`src/rtl/seq_pattern_tx.sv`:
```
// Serial pattern generator driving a sequence-detector input: sends 1..8 latched
// bits per frame, idles GAP_CYCLES cycles, then repeats or reports completion.
//
// state | meaning
// IDLE  | waiting for start; ready=1
// SEND  | shifting latched pattern onto x1, one bit per cycle
// GAP   | x1 held low for GAP_CYCLES cycles between frames
// DONE  | one-cycle done pulse before returning to IDLE
module seq_pattern_tx #(
  parameter int unsigned GAP_CYCLES = 2,
  parameter bit          MSB_FIRST  = 1'b1
) (
  input  logic       clk,
  input  logic       rst,
  input  logic       start,
  input  logic [7:0] data,
  input  logic [2:0] len,
  input  logic       repeat_en,
  input  logic       abort,
  output logic       x1,
  output logic       ready,
  output logic       busy,
  output logic       done,
  output logic [2:0] bit_idx,
  output logic [3:0] frame_cnt
);

  typedef enum logic [1:0] {IDLE, SEND, GAP, DONE} state_e;

  localparam logic [3:0] GAP_LAST = 4'(GAP_CYCLES - 1);

  state_e     state_q;
  logic [7:0] pat_q;
  logic [2:0] len_q;
  logic [2:0] idx_q;
  logic [2:0] idx_d;
  logic [3:0] gap_q;
  logic       x1_q;
  logic       ready_q;
  logic       busy_q;
  logic       done_q;
  logic [3:0] frame_cnt_q;

  // Bit k of a frame of n+1 bits, in the configured transmit order.
  function automatic logic pick_bit(input logic [7:0] pat, input logic [2:0] n,
                                    input logic [2:0] k);
    logic [2:0] pos;
    pos = MSB_FIRST ? (n - k) : k;
    return pat[pos];
  endfunction

  assign idx_d = idx_q + 3'd1;

  always_ff @(posedge clk) begin
    if (rst) begin
      state_q     <= IDLE;
      pat_q       <= 8'd0;
      len_q       <= 3'd0;
      idx_q       <= 3'd0;
      gap_q       <= 4'd0;
      x1_q        <= 1'b0;
      ready_q     <= 1'b1;
      busy_q      <= 1'b0;
      done_q      <= 1'b0;
      frame_cnt_q <= 4'd0;
    end else if (abort) begin
      state_q <= IDLE;
      idx_q   <= 3'd0;
      x1_q    <= 1'b0;
      ready_q <= 1'b1;
      busy_q  <= 1'b0;
      done_q  <= 1'b0;
    end else begin
      case (state_q)
        IDLE: begin
          if (start) begin
            state_q <= SEND;
            pat_q   <= data;
            len_q   <= len;
            idx_q   <= 3'd0;
            x1_q    <= pick_bit(data, len, 3'd0);
            ready_q <= 1'b0;
            busy_q  <= 1'b1;
          end
        end
        SEND: begin
          if (idx_q == len_q) begin
            state_q     <= GAP;
            gap_q       <= GAP_LAST;
            idx_q       <= 3'd0;
            x1_q        <= 1'b0;
            frame_cnt_q <= frame_cnt_q + 4'd1;
          end else begin
            idx_q <= idx_d;
            x1_q  <= pick_bit(pat_q, len_q, idx_d);
          end
        end
        GAP: begin
          if (gap_q == 4'd0) begin
            // Repeats reuse the latched pattern; live data/len are not looked at.
            if (repeat_en) begin
              state_q <= SEND;
              x1_q    <= pick_bit(pat_q, len_q, 3'd0);
            end else begin
              state_q <= DONE;
              busy_q  <= 1'b0;
              done_q  <= 1'b1;
            end
          end else begin
            gap_q <= gap_q - 4'd1;
          end
        end
        DONE: begin
          state_q <= IDLE;
          done_q  <= 1'b0;
          ready_q <= 1'b1;
        end
        default: begin
          state_q <= IDLE;
          x1_q    <= 1'b0;
          ready_q <= 1'b1;
          busy_q  <= 1'b0;
          done_q  <= 1'b0;
        end
      endcase
    end
  end

  assign x1        = x1_q;
  assign ready     = ready_q;
  assign busy      = busy_q;
  assign done      = done_q;
  assign bit_idx   = idx_q;
  assign frame_cnt = frame_cnt_q;

endmodule

```
`config.mk`:
```
export PLATFORM = asap7
export DESIGN_NAME = seq_pattern_tx
export DESIGN_NICKNAME = d
export VERILOG_FILES = /design/src/rtl/seq_pattern_tx.sv
export SDC_FILE = /design/constraint.sdc
export NUM_CORES = 1
export LEC_CHECK = 0
export ABC_AREA = 1
export BUFFER_PORTS_ARGS = -buffer_cell BUFx2_ASAP7_75t_R
export CAP_MARGIN = 0
export CORE_ASPECT_RATIO = 1.5
export CORE_MARGIN = 0.5
export CORE_UTILIZATION = 40
export CORNER = WC
export DETAILED_ROUTE_END_ITERATION = 10
export GPL_TIMING_DRIVEN = 0
export SLEW_MARGIN = 30
export SYNTH_ARGS = -nofsm -noshare
export SYNTH_HDL_FRONTEND = slang
export SYNTH_SLANG_ARGS = --single-unit
export TNS_END_PERCENT = 20
```
`constraint.sdc`:
```
# times in ps, capacitances in fF
create_clock -name clk -period 720 [get_ports clk]
set_clock_uncertainty 5 [all_clocks]
set_input_delay 72 -clock clk [delete_from_list [all_inputs] [get_ports clk]]
set_output_delay 72 -clock clk [all_outputs]
set_load 2 [all_outputs]
```
== Word-level counts from Yosys, hierarchy flattened ==
Index checks and enable logic that the tools add are counted.
Storage, ports and cells
  input bits: 16
  word-level logic and storage cells: 77
  bits in registers: 28
  output and inout bits: 11
Cells by class
  $lt $le $gt $ge: 3
  bitwise gates (word level): 1
  equal/unequal tests: 10
  $add $sub $neg: 4
  reductions and logical operators: 18
  muxes and demuxes: 31
Operators with widths (count)
  2-to-1 mux 1 bit: 13
  less-than comparator 3 x 4 -> 1 bit, second input constant: 3
  != test 2 bit, second input constant: 6
  AND reduction 3 bit: 4
  AND reduction 4 bit: 3
  nonzero test 2 bit: 5
  binary-select mux 1 bit (select 3 bit): 3
  2-to-1 mux 2 bit: 4
  2-to-1 mux 4 bit: 2
  one-hot mux 2 bit (4 select lines): 1
  one-hot mux 4 bit (2 select lines): 1
  2-to-1 mux 3 bit: 2
  one-hot mux 1 bit (2 select lines): 3
  one-hot mux 3 bit (2 select lines): 1
  adder 4 x 1 -> 4 bit, second input constant: 1
  == test 2 bit, second input constant: 2
  logical NOT 4 bit: 1
  AND reduction 2 bit: 2
  subtractor 4 x 1 -> 4 bit, second input constant: 1
  adder 3 x 1 -> 3 bit, second input constant: 1
  == test 3 bit: 1
  one-hot mux 1 bit (3 select lines): 1
  nonzero test 3 bit: 1
  subtractor 3 bit: 1
  4 further kinds: 4

== Depth between registers and ports, before layout ==
Gate-level depths: netlist (run 1).
  word-level depth: 6
  gate-level depth with buffers: 10
  depth with buffers taken out: 9

== Least setup slack after synthesis (run 1) ==
No wires, ideal clock.
  path type: register to register
  from: register idx_q[0], in the netlist bit_idx[0]
  to: register x1_q, in the netlist x1
  path slack: 277.3 ps
  data required time: 685.0 ps
  period minus slack after synthesis: 442.7 ps
  path buffers: 1
  cell stages (with the launch flop): 11
  arrival: 407.7 ps
  library setup time: 30.0 ps
  path through: DFFHQNx1 > BUFx6f > XOR2x2 > INVx1 > FAx1 > INVx1 > AOI21x1 > NOR2x1 > AOI21x1 > NAND2x1 > AOI21x1
On the way
  longest elaborated chain between the ends: 6
  elaborated cells on any way between the ends: 7
  those cells by class: add/sub: 2; eq/ne: 1; mux: 4
RTL lines
  from (decl): line 35  | logic [2:0] idx_q;
  from (signal assigned): line 94  | idx_q <= idx_d;
  adder 3 x 1 -> 3 bit: line 52  | assign idx_d = idx_q + 3'd1;
  subtractor 3 bit: line 48  | pos = MSB_FIRST ? (n - k) : k;
  binary-select mux 1 bit (select 3 bit): line 49  | return pat[pos];
  2-to-1 mux 1 bit (not written as such): line 49
  2-to-1 mux 1 bit (*): line 87  | if (idx_q == len_q) begin
  one-hot mux 1 bit (3 select lines) (*): line 74  | case (state_q)
  to (signal assigned): line 81  | x1_q <= pick_bit(data, len, 3'd0);
  to (signal assigned): line 95  | x1_q <= pick_bit(pat_q, len_q, idx_d);
  to (signal assigned): line 103  | x1_q <= pick_bit(pat_q, len_q, 3'd0);
  to (decl): line 38  | logic x1_q;
Every way passes the cells marked *; elsewhere a longest branch is shown, timed or not. The select of a mux whose other input is x is not followed.
A chain may end at the register's enable or synchronous reset.

== Worst setup path after layout (run 1) ==
  from: register idx_q[1], in the netlist bit_idx[1]
  to: register x1_q, in the netlist x1
The elaborated chain is that of the path after synthesis.

==> results of run 1 <==
[stage by stage]
step / hold slack (ps) / cells / instance area (um^2)
3_5_place_dp: 75.7 / 341 / 32.1
4_1_cts: 22.1 / 344 / 32.3
3_3_place_gp: 73.3 / 341 / 32.1
5_1_grt: 20.6 / 344 / 32.3
6_report: 23.0 / 344 / 32.3
2_1_floorplan: 70.8 / 243 / 28.2
[critical path: cells and delay by family (launching register included)]
family	cells	cell delay [ps]
AOI/OAI and AO/OA	3	71
xor gates and xnor gates	1	67
adders and majority gates	1	86
buffers and inverters	2	73
DFF	1	118
and+or+nand+nor	2	40
[final cells by class]
cell class                      count  area, um^2
Clock buffer                        3       0.219
Multi-Input combinational cell    150        16.4
Tap cell                           74        2.16
Sequential cell                    28        8.16
Inverter                           46        2.07
Fill cell                         396        35.7
Timing Repair Buffer               24        1.75
Buffer                             19        1.55
[kinds of logic after synthesis]
kind of cell	Yosys count
adder cells (fa/ha/maj)	1
buffers and inverters	65
flip-flops	28
XOR/XNOR	11
AO/OA/AOI/OAI	70
AND/OR/NAND/NOR	68
[routing by layer]
layer  up-vias  wire length, um
M7           -                0
M6           0                0
M5           0                8
M4          13               14
M3          46              261
M2        1018              173
M1         814                -
[synth_stat cells (all sizes together) (2+ instances only)]
master   n  area share
OA211   13       0.054
OR3      8       0.025
XNOR2    2       0.011
OAI21   14       0.058
NAND2   25       0.082
NAND3    4       0.023
OA21     5       0.018
AOI211   2       0.012
AOI21   20       0.083
NOR2    22       0.074
XOR2     9       0.052
AND2     6       0.019
BUF     19       0.055
AO21    15       0.047
DFFHQN  28        0.29
INV     46       0.073
[path summary, 6_finish.rpt]
kind         slack (ps)            to        from  cells after the start
max                 242            x1  bit_idx[1]                      9
min                  23  frame_cnt[2]         rst                      2
max reg2reg         242            x1  bit_idx[1]                      9
min reg2reg          73          done        done                      1
[sequential cells by signal (all words and copies together) (netlist names)]
register	count
bit_idx	3
state_q	2
x1	1
pat_q	8
ready	1
gap_q	4
frame_cnt	4
busy	1
done	1
len_q	3
[power by group through the flow]
| stage | logic, uW | registers (uW) | clock network (uW) |
|---|---|---|---|
| after floorplan | 17.7 | 40.4 | 0 |
| after global placement | 20.9 | 40.6 | 0 |
| after detailed placement | 21.0 | 40.6 | 0 |
| after CTS | 21.0 | 39.1 | 14.4 |
| after global routing | 22.0 | 39.2 | 15.3 |
| final | 20.8 | 39.1 | 13.8 |
==> summary.txt, run 1 <==
Global routing
  – Number of global-route vias before repair: 1814
  – First-pass GRT wire length: 788 um
  – M3 Use GR: 0.165
  – GRT M2 Usage: 0.148
  – M4 Resource Use GR: 0.0117
  – Grt ovf: 0
  – GR Util All Layers: 0.0717
  – Pin count of the biggest net entering global routing: 15
  – Most used routing layer: M3

Clock network
  – Hold_buf cts: 0
  – Postcts setup bufs: 0
  – Clock Latency Late Sink: 78 ps
  – CTS HTree Levels: 1
  – Root buf cell: BUFx2
  – TritonCTS Buffers: 3
  – Post-cts sizing count: 0
  – Clk sinks: 28
  – Clk pin slew, worst setup/hold paths: 68 ps
  – CTS tree: built
  – CTS Buffer Depth: 2

Synth
  – Mapped Area: 28.2 um^2
  – Post-synthesis adder-cell area fraction: 0.00724
  – Primary FF master, synth: DFFHQNx1
  – Async SR Flop Fraction: 0
  – Cells after Synth: 243
  – XOR/XNOR Fraction of Synth Area: 0.0631
  – Mapped Avg Cell Area: 0.116 um^2
  – Net Count, Synth: 260
  – Synthesized flop and latch total: 28
  – Simple-gate portion of the synthesized area: 0.235
  – Largest family of logic cells by synthesized area: compound AO/OA/AOI/OAI gates
  – Yosys Warn Count: 1
  – Register area share after synthesis: 0.290
  – Netlist cell types: 28
  – Compound-Gate Fraction of Synth Area: 0.277

Route
  – DR WL/cell: 1.33 um
  – 1st-pass router iterations: 2
  – Post-DRT Antenna Nets: 0
  – Drt via density: 5.50
  – DRC: 0
  – DR vias: 1891
  – Detailed Route WL: 458 um
  – Initial DRC Count: 49

Job
  – Max-cap viol count: 0

Floorplanning
  – Die area: 88.6 um^2
  – Initial core utilization: 0.415
  – I/O pins: 27
  – Core region area: 68.0 um^2
  – Die W: 7.85 um
  – Std cell rows: 37
  – Die Height: 11.3 um

STA
  – Slew Limit Fails: 0
  – Sum Neg Setup Slack: 0 ps
  – Final hold vios: 0
  – Slew headroom: 0.591
  – RSZ-0062 raised after global routing: no
  – Final worst setup slack: 242 ps
  – Fin crit share: 0.664
  – Count of final setup violators: 0
  – Least-Margin Pin Slew: 131 ps
  – Fmax: 2090 MHz
  – Final period demand of the worst path: 478 ps

Worst setup path
  – WS Path Type: flop to flop
  – Maximum fanout along the worst path: 4
  – CP endpoint kind: flop
  – Worst path required time: 773 ps
  – CP cell instances: XOR2x2 -> INVx1 -> FAx1 -> INVx1 -> AOI21x1 -> NOR2x1 -> AOI21x1 -> NAND2x1 -> AOI21x1
  – Most frequent CP cell: AOI21x1
  – Startpoint Class: flop
  – Critical-path top delay cell: DFFHQNx1
  – Peak per-stage delay on the critical path: 118 ps
  – Critical Path AT: 531 ps

Place
  – Hpwl dp: 396 um
  – Routability congestion estimate: 0.527
  – Number of port buffers: 24
  – Worst slack at placement: 248 ps

Power
  – Sw frac: 0.311
  – Power per cell area: 2280 nW/um^2
  – Combinational power share: 0.283
  – P_int: 50.3 uW
  – Worst vdd rail ir drop: 0.609 mV
  – Sequential share of power: 0.530
  – Final Power: 73.7 uW
  – Lkg Pwr: 0.383 uW
  – Clk network pwr share: 0.187
  – Switch Pwr: 22.9 uW

Layout
  – Antenna cells: 0
  – Commonest non-fill, non-tap cells in the layout: BUFx2, INVx1, DFFHQNx1
  – Share of layout cells above drive strength 1: 0.337
  – Commonest non-fill, non-tap cell in the layout: BUFx2
  – Final #Nets: 289
  – P&R area growth vs syn: 14.6%
  – Final core utilization: 0.475

Status
  – Status: completed

Min path
  – Hold WC Path Type: primary input to flop
(Power assumes the default switching activity.)
==> run 2: changes to the inputs <==
- ABC_AREA: 1 -> 0
- clock period: 720 -> 440 ps (I/O delays scaled with it)
==> summary.txt, run 2 <==
Status
  – Status: complete, but fails checks
  – Violated checks: negative setup slack

Worst setup path
  – CP cell instances: BUFx6f -> XNOR2x2 -> FAx1 -> BUFx3 -> OA211x2 -> OA211x2 -> OR3x1 -> OA211x2
  – Critical Path AT: 576 ps (+45 ps)
  – Peak per-stage delay on the critical path: 95 ps (-23 ps)
  – Worst path required time: 526 ps (-247 ps)
  – WS Path Type: flop to flop
  – Critical-path top delay cell: DFFHQNx1
  – Most frequent CP cell: OA211x2
  – Maximum fanout along the worst path: 4 (unchanged)
  – CP endpoint kind: flop
  – Startpoint Class: flop

Clock network
  – CTS tree: built
  – Root buf cell: BUFx2
  – Clk pin slew, worst setup/hold paths: 81 ps (+13 ps)
  – CTS HTree Levels: 1 (unchanged)
  – CTS Buffer Depth: 2 (unchanged)
  – Clock Latency Late Sink: 81 ps (+3 ps)
  – Clk sinks: 28 (unchanged)
  – TritonCTS Buffers: 3 (unchanged)

Route
  – Detailed Route WL: 428 um (-6.6%)
  – Max layer used: M5
  – Post-DRT Antenna Nets: 0 (unchanged)
  – DR WL/cell: 1.34 um (+0.46%)
  – DR vias: 1765 (-6.7%)
  – 1st-pass router iterations: 3 (+1)
  – Initial DRC Count: 24 (-51%)
  – Drt via density: 5.52 (+0.34%)
  – DRC: 0 (unchanged)
  – M4 wire len: 17 um (+21%)
  – Wire length on M3: 226 um (-13%)
  – Wl on M2: 174 um (+0.58%)

Floorplanning
  – Die Height: 10.7 um (-5.2%)
  – Die area: 79.9 um^2 (-9.8%)
  – Std cell rows: 35 (-5.4%)
  – Initial core utilization: 0.413 (-0.00143)
  – I/O pins: 27 (unchanged)
  – Core region area: 60.7 um^2 (-11%)
  – Die W: 7.47 um (-4.9%)

STA
  – Slew Limit Fails: 0 (unchanged)
  – Least-Margin Pin Slew: 88.3 ps (-42.7 ps)
  – Final hold vios: 0 (unchanged)
  – Fin crit share: 1.11 (+0.450)
  – Final worst setup slack: -50.3 ps (-292 ps)
  – Worst hold slack: 7.83 ps (-15.1 ps)
  – Final period demand of the worst path: 490 ps (+12.1 ps)
  – Fmax: 2040 MHz (-2.5%)
  – Count of final setup violators: 6 (+6)
  – Slew headroom: 0.724 (+0.134)
  – RSZ-0062 raised after global routing: yes

Power
  – Final Power: 122 uW (+66%)
  – Sequential share of power: 0.527 (-0.003)
  – Combinational power share: 0.264 (-0.019)
  – P_int: 86.8 uW (+72%)
  – Sw frac: 0.288 (-0.0236)
  – Switch Pwr: 35.2 uW (+54%)
  – Worst vdd rail ir drop: 1.04 mV (+72%)
  – Lkg Pwr: 0.386 uW (+0.83%)
  – Clk network pwr share: 0.209 (+0.022)
  – Power per cell area: 4070 nW/um^2 (+78%)

Global routing
  – Grt ovf: 0 (unchanged)
  – Pin count of the biggest net entering global routing: 17 (+2)
  – First-pass GRT wire length: 741 um (-6.0%)
  – Number of global-route vias before repair: 1735 (-4.4%)
  – GR Util All Layers: 0.0721 (+0.000430)

Synth
  – Mapped Avg Cell Area: 0.119 um^2 (+2.5%)
  – Net Count, Synth: 228 (-12%)
  – Register area share after synthesis: 0.325 (+0.0357)
  – Yosys Warn Count: 1 (unchanged)
  – Mapped Area: 25.1 um^2 (-11%)
  – Synth area leader: DFFHQNx1
  – Top area cells in the synthesized netlist: DFFHQNx1, OA211x2, NAND2x1
  – Synthesized flop and latch total: 28 (unchanged)
  – Netlist cell types: 28 (unchanged)
  – Primary FF master, synth: DFFHQNx1
  – Cells after Synth: 211 (-13%)
  – Async SR Flop Fraction: 0 (unchanged)
  – Top-area cell type share of the netlist area: 0.325 (+0.0357)
  – Most frequent cells after synthesis: INVx1, OA211x2, DFFHQNx1
  – Cell with the most instances after synthesis: INVx1

Layout
  – Final #Nets: 268 (-7.3%)
  – Antenna cells: 0 (unchanged)
  – Commonest non-fill, non-tap cell in the layout: BUFx2
  – Final cell count without fillers: 320 (-7.0%)
  – Share of layout cells above drive strength 1: 0.484 (+0.147)
  – Top reg by flops: pat_q
  – Fill cells: 379 (-4.3%)
  – P&R area growth vs syn: 20.0%
  – Reg area: 8.16 um^2 (unchanged)
  – Footprint of the multi-input gates: 13.7 um^2 (-17%)
  – Commonest non-fill, non-tap cells in the layout: BUFx2, INVx1, OA211x2
  – Max reg flops: 8 (unchanged)

Place
  – Hpwl dp: 332 um (-16%)
  – Worst slack at placement: -95.7 ps (-344 ps)
  – Routability congestion estimate: 0.515 (-2.4%)
  – Placed insts: 304 (-11%)
  – Number of port buffers: 23 (-4.2%)

Min path
  – Hold WC Path Type: primary input to flop

Job
  – Max-cap viol count: 0 (unchanged)
run 2: worst paths after layout:
| check | startpoint | to | slack [ps] | cells after the start |
|---|---|---|---|---|
| max | bit_idx[0] | x1 | -50 | 8 |
| min | rst | state_q[1] | 8 | 4 |
| max reg2reg | bit_idx[0] | x1 | -50 | 8 |
| min reg2reg | done | done | 71 | 1 |
run 2: repair_timing:
action	4_1_cts	5_1_grt
resized for setup	1	2
setup buffers	8	1
hold buffers	4	0
cloned	0	0
pin swaps	15	0
setup endpoints to repair	7	15
hold endpoints to repair	6	0
run 2: critical path: cells and delay by family, from the launching register on:
kind	cells	cell delay, ps
AO/OA/AOI/OAI	3	149
XOR/XNOR	1	55
adder cells (fa/ha/maj)	1	80
buffers and inverters	2	71
flip-flops	1	95
AND/OR/NAND/NOR	1	45
run 2: kinds of logic after synthesis:
group | share of synthesized area
AND/OR/NAND/NOR | 0.220
buffers and inverters | 0.130
AO/OA/AOI/OAI | 0.245
flip-flops | 0.325
XOR/XNOR | 0.0715
adder cells (fa/ha/maj) | 0.00813
run 2: layout make-up:
type | count | area share
Buffer | 24 | 0.0634
Clock buffer | 3 | 0.00726
Clock inverter | 1 | 0.00242
Inverter | 31 | 0.0455
Multi-Input combinational cell | 127 | 0.454
Sequential cell | 28 | 0.271
Tap cell | 70 | 0.0678
Timing Repair Buffer | 36 | 0.0881
run 2: per-stage QoR:
step / instance area (um^2) / setup TNS (ps) / utilization
after floorplan: 25.2 / -99.4 / -
final: 30.1 / -183 / 0.496
after CTS: 30.0 / -179 / 0.494
after global routing: 30.1 / -269 / 0.496
after global placement: 28.9 / -265 / 0.476
after detailed placement: 28.9 / -255 / 0.476
run 2: power groups by stage:
stage | clock (uW) | combinational, uW | sequential [uW]
after floorplan | 0 | 25.4 | 66.9
after global placement | 0 | 30.3 | 67.1
after detailed placement | 0 | 30.3 | 67.1
after CTS | 26.0 | 32.3 | 64.6
after global routing | 27.5 | 34.2 | 64.8
final | 25.6 | 32.3 | 64.5
run 2: per-layer routing:
layer  global-route usage  vias up
M4                 0.0160       13
M1                      -      768
M2                  0.147      924
M7                      0        -
M3                  0.164       60
M6                      0        0
M5                 0.0198        0
==> run 3: changes to the inputs <==
- SETUP_SLACK_MARGIN: not set -> 50.0
==> summary.txt, run 3 (synthesis results as in run 2) <==
Status
  – Violated checks: negative setup slack
  – Status: complete, but fails checks

Power
  – Lkg Pwr: 0.403 uW (+4.2%)
  – Power per cell area: 4010 nW/um^2 (-1.4%)
  – Worst vdd rail ir drop: 1.22 mV (+17%)

Floorplanning
  – Die W: 7.47 um (unchanged)
  – Core region area: 60.7 um^2 (unchanged)
  – Die Height: 10.7 um (unchanged)
  – Std cell rows: 35 (unchanged)
  – Initial core utilization: 0.413 (unchanged)
  – I/O pins: 27 (unchanged)
  – Die area: 79.9 um^2 (unchanged)

Worst setup path
  – R2R setup slack: -72 ps (-22 ps)
  – CP bufs+invs: 3 (+1)
  – Startpoint Class: flop
  – WS Path Type: flop to flop
  – Critical Path AT: 599 ps (+23 ps)
  – CP cell instances: BUFx6f -> XNOR2x2 -> FAx1 -> BUFx3 -> OA211x2 -> OA211x2 -> OR3x1 -> OA211x2 -> BUFx3
  – Peak per-stage delay on the critical path: 95 ps (about the same)
  – CP endpoint kind: flop
  – Critical path depth: 9 (+1)
  – Critical register-to-register path startpoint: bit_idx[0]
  – CP startpoint: bit_idx[0]
  – Worst path required time: 527 ps (about the same)
  – CP delay by family, top: compound AO/OA/AOI/OAI gates
  – R2R cell count: 9 (+1)
  – Critical-path top delay cell: DFFHQNx1
  – Most frequent CP cell: OA211x2
  – Reg2reg end: x1
  – Maximum fanout along the worst path: 4 (unchanged)

Global routing
  – Pin count of the biggest net entering global routing: 17 (unchanged)
  – Grt ovf: 0 (unchanged)
  – GR Util All Layers: 0.0718 (-0.000315)
  – Number of global-route vias before repair: 1762 (+1.6%)
  – First-pass GRT wire length: 740 um (-0.13%)

Place
  – Hpwl dp: 332 um (+0.12%)
  – Cell Area, Placed: 28.9 um^2 (unchanged)
  – Number of port buffers: 23 (unchanged)
  – Routability congestion estimate: 0.510 (-0.97%)

Route
  – DR WL/cell: 1.30 um (-2.5%)
  – Initial DRC Count: 11 (-54%)
  – 1st-pass router iterations: 3 (unchanged)
  – DRC: 0 (unchanged)
  – DR vias: 1775 (+0.57%)
  – Post-DRT Antenna Nets: 0 (unchanged)
  – Detailed Route WL: 421 um (-1.6%)
  – Drt via density: 5.50 (-0.37%)

Min path
  – Hold Path End: state_q[1]
  – Hold path start: rst
  – WHS Path Cells: 4 (unchanged)
  – Hold WC Path Type: primary input to flop

Layout
  – Footprint of the multi-input gates: 13.7 um^2 (+0.21%)
  – Commonest non-fill, non-tap cell in the layout: BUFx2
  – Final #Nets: 271 (+1.1%)
  – Reg area: 8.16 um^2 (unchanged)
  – Max reg flops: 8 (unchanged)
  – Antenna cells: 0 (unchanged)
  – Share of layout cells above drive strength 1: 0.498 (+0.0140)
  – Fill cells: 378 (-0.26%)
  – Top reg by flops: pat_q
  – P&R area growth vs syn: 22.0%
  – Final core utilization: 0.504 (+0.00840)
  – Commonest non-fill, non-tap cells in the layout: BUFx2, INVx1, OA211x2
  – Final Cell Area: 30.6 um^2 (+1.7%)

STA
  – Final worst setup slack: -72.1 ps (-21.9 ps)
  – RSZ-0062 raised after global routing: yes
  – Count of final setup violators: 10 (+4)
  – Least-Margin Pin Slew: 89.3 ps (+0.987 ps)
  – Fmax: 1950 MHz (-4.3%)
  – Worst hold slack: 7.87 ps (+0.0390 ps)
  – Final hold vios: 0 (unchanged)
  – Slew Limit Fails: 0 (unchanged)
  – Final period demand of the worst path: 512 ps (+21.9 ps)
  – Slew headroom: 0.721 (-0.00309)
  – Fin crit share: 1.16 (+0.0497)

Clock network
  – Clk sinks: 28 (unchanged)
  – Clock Latency Late Sink: 80 ps (about the same)
  – TritonCTS Buffers: 3 (unchanged)
  – Clk pin slew, worst setup/hold paths: 79 ps (-2 ps)
  – CTS HTree Levels: 1 (unchanged)
  – Root buf cell: BUFx2
  – CTS tree: built
  – CTS Buffer Depth: 2 (unchanged)

Job
  – Max-cap viol count: 0 (unchanged)
[run 3: where the power goes]
group | switching [uW] | leakage, uW | internal, uW
combinational | 14.0 | 0.325 | 18.7
clock | 18.6 | 0.00389 | 6.43
sequential | 2.16 | 0.0742 | 62.3
total | 34.8 | 0.403 | 87.5
[run 3: stage by stage]
step | TNS [ps] | total power (uW) | cells | setup slack (ps)
final | -434 | 123 | 323 | -72.1
after global routing | -577 | 127 | 323 | -87.7
after CTS | -401 | 122 | 317 | -76.7
after detailed placement | -259 | 97.5 | 304 | -99.4
after global placement | -263 | 97.5 | 304 | -101
after floorplan | -97.5 | 92.3 | 211 | -56.8
[run 3: worst max path at each step]
stage,end,slack (ps)
2_1_floorplan,x1,-57
3_3_place_gp,x1,-101
3_5_place_dp,x1,-99
4_1_cts,x1,-77
5_1_grt,x1,-88
6_report,x1,-72
[run 3: area by class of cell]
class,count,share of cell area
Tap cell,70,0.0667
Buffer,25,0.0705
Clock inverter,1,0.00238
Timing Repair Buffer,38,0.0943
Multi-Input combinational cell,127,0.448
Sequential cell,28,0.267
Inverter,31,0.0448
Clock buffer,3,0.00714
[run 3: worst register-to-register path, stage delays in order (launching register included)]
cell and delay (ps):
DFFHQNx1 95, BUFx6f 31, XNOR2x2 55, FAx1 78
BUFx3 40, OA211x2 53, OA211x2 49, OR3x1 45
OA211x2 48, BUFx3 28
[run 3: repair_timing]
item | 4_1_cts | 5_1_grt
endpoints found under the setup margin | 22 | 25
gates resized for setup | 6 | 7
hold buffers | 4 | 0
pin swaps | 9 | 14
endpoints found under the hold margin | 6 | 0
setup buffers | 5 | 6
[run 3: layer usage]
layer / wire [um] / part of all wire / global-route usage
M2: 174 / 0.41 / 0.148
M3: 225 / 0.53 / 0.163
M4: 13 / 0.031 / 0.0149
M5: 8 / 0.019 / 0.0198
M6: 0 / 0 / 0
M7: 0 / 0 / 0
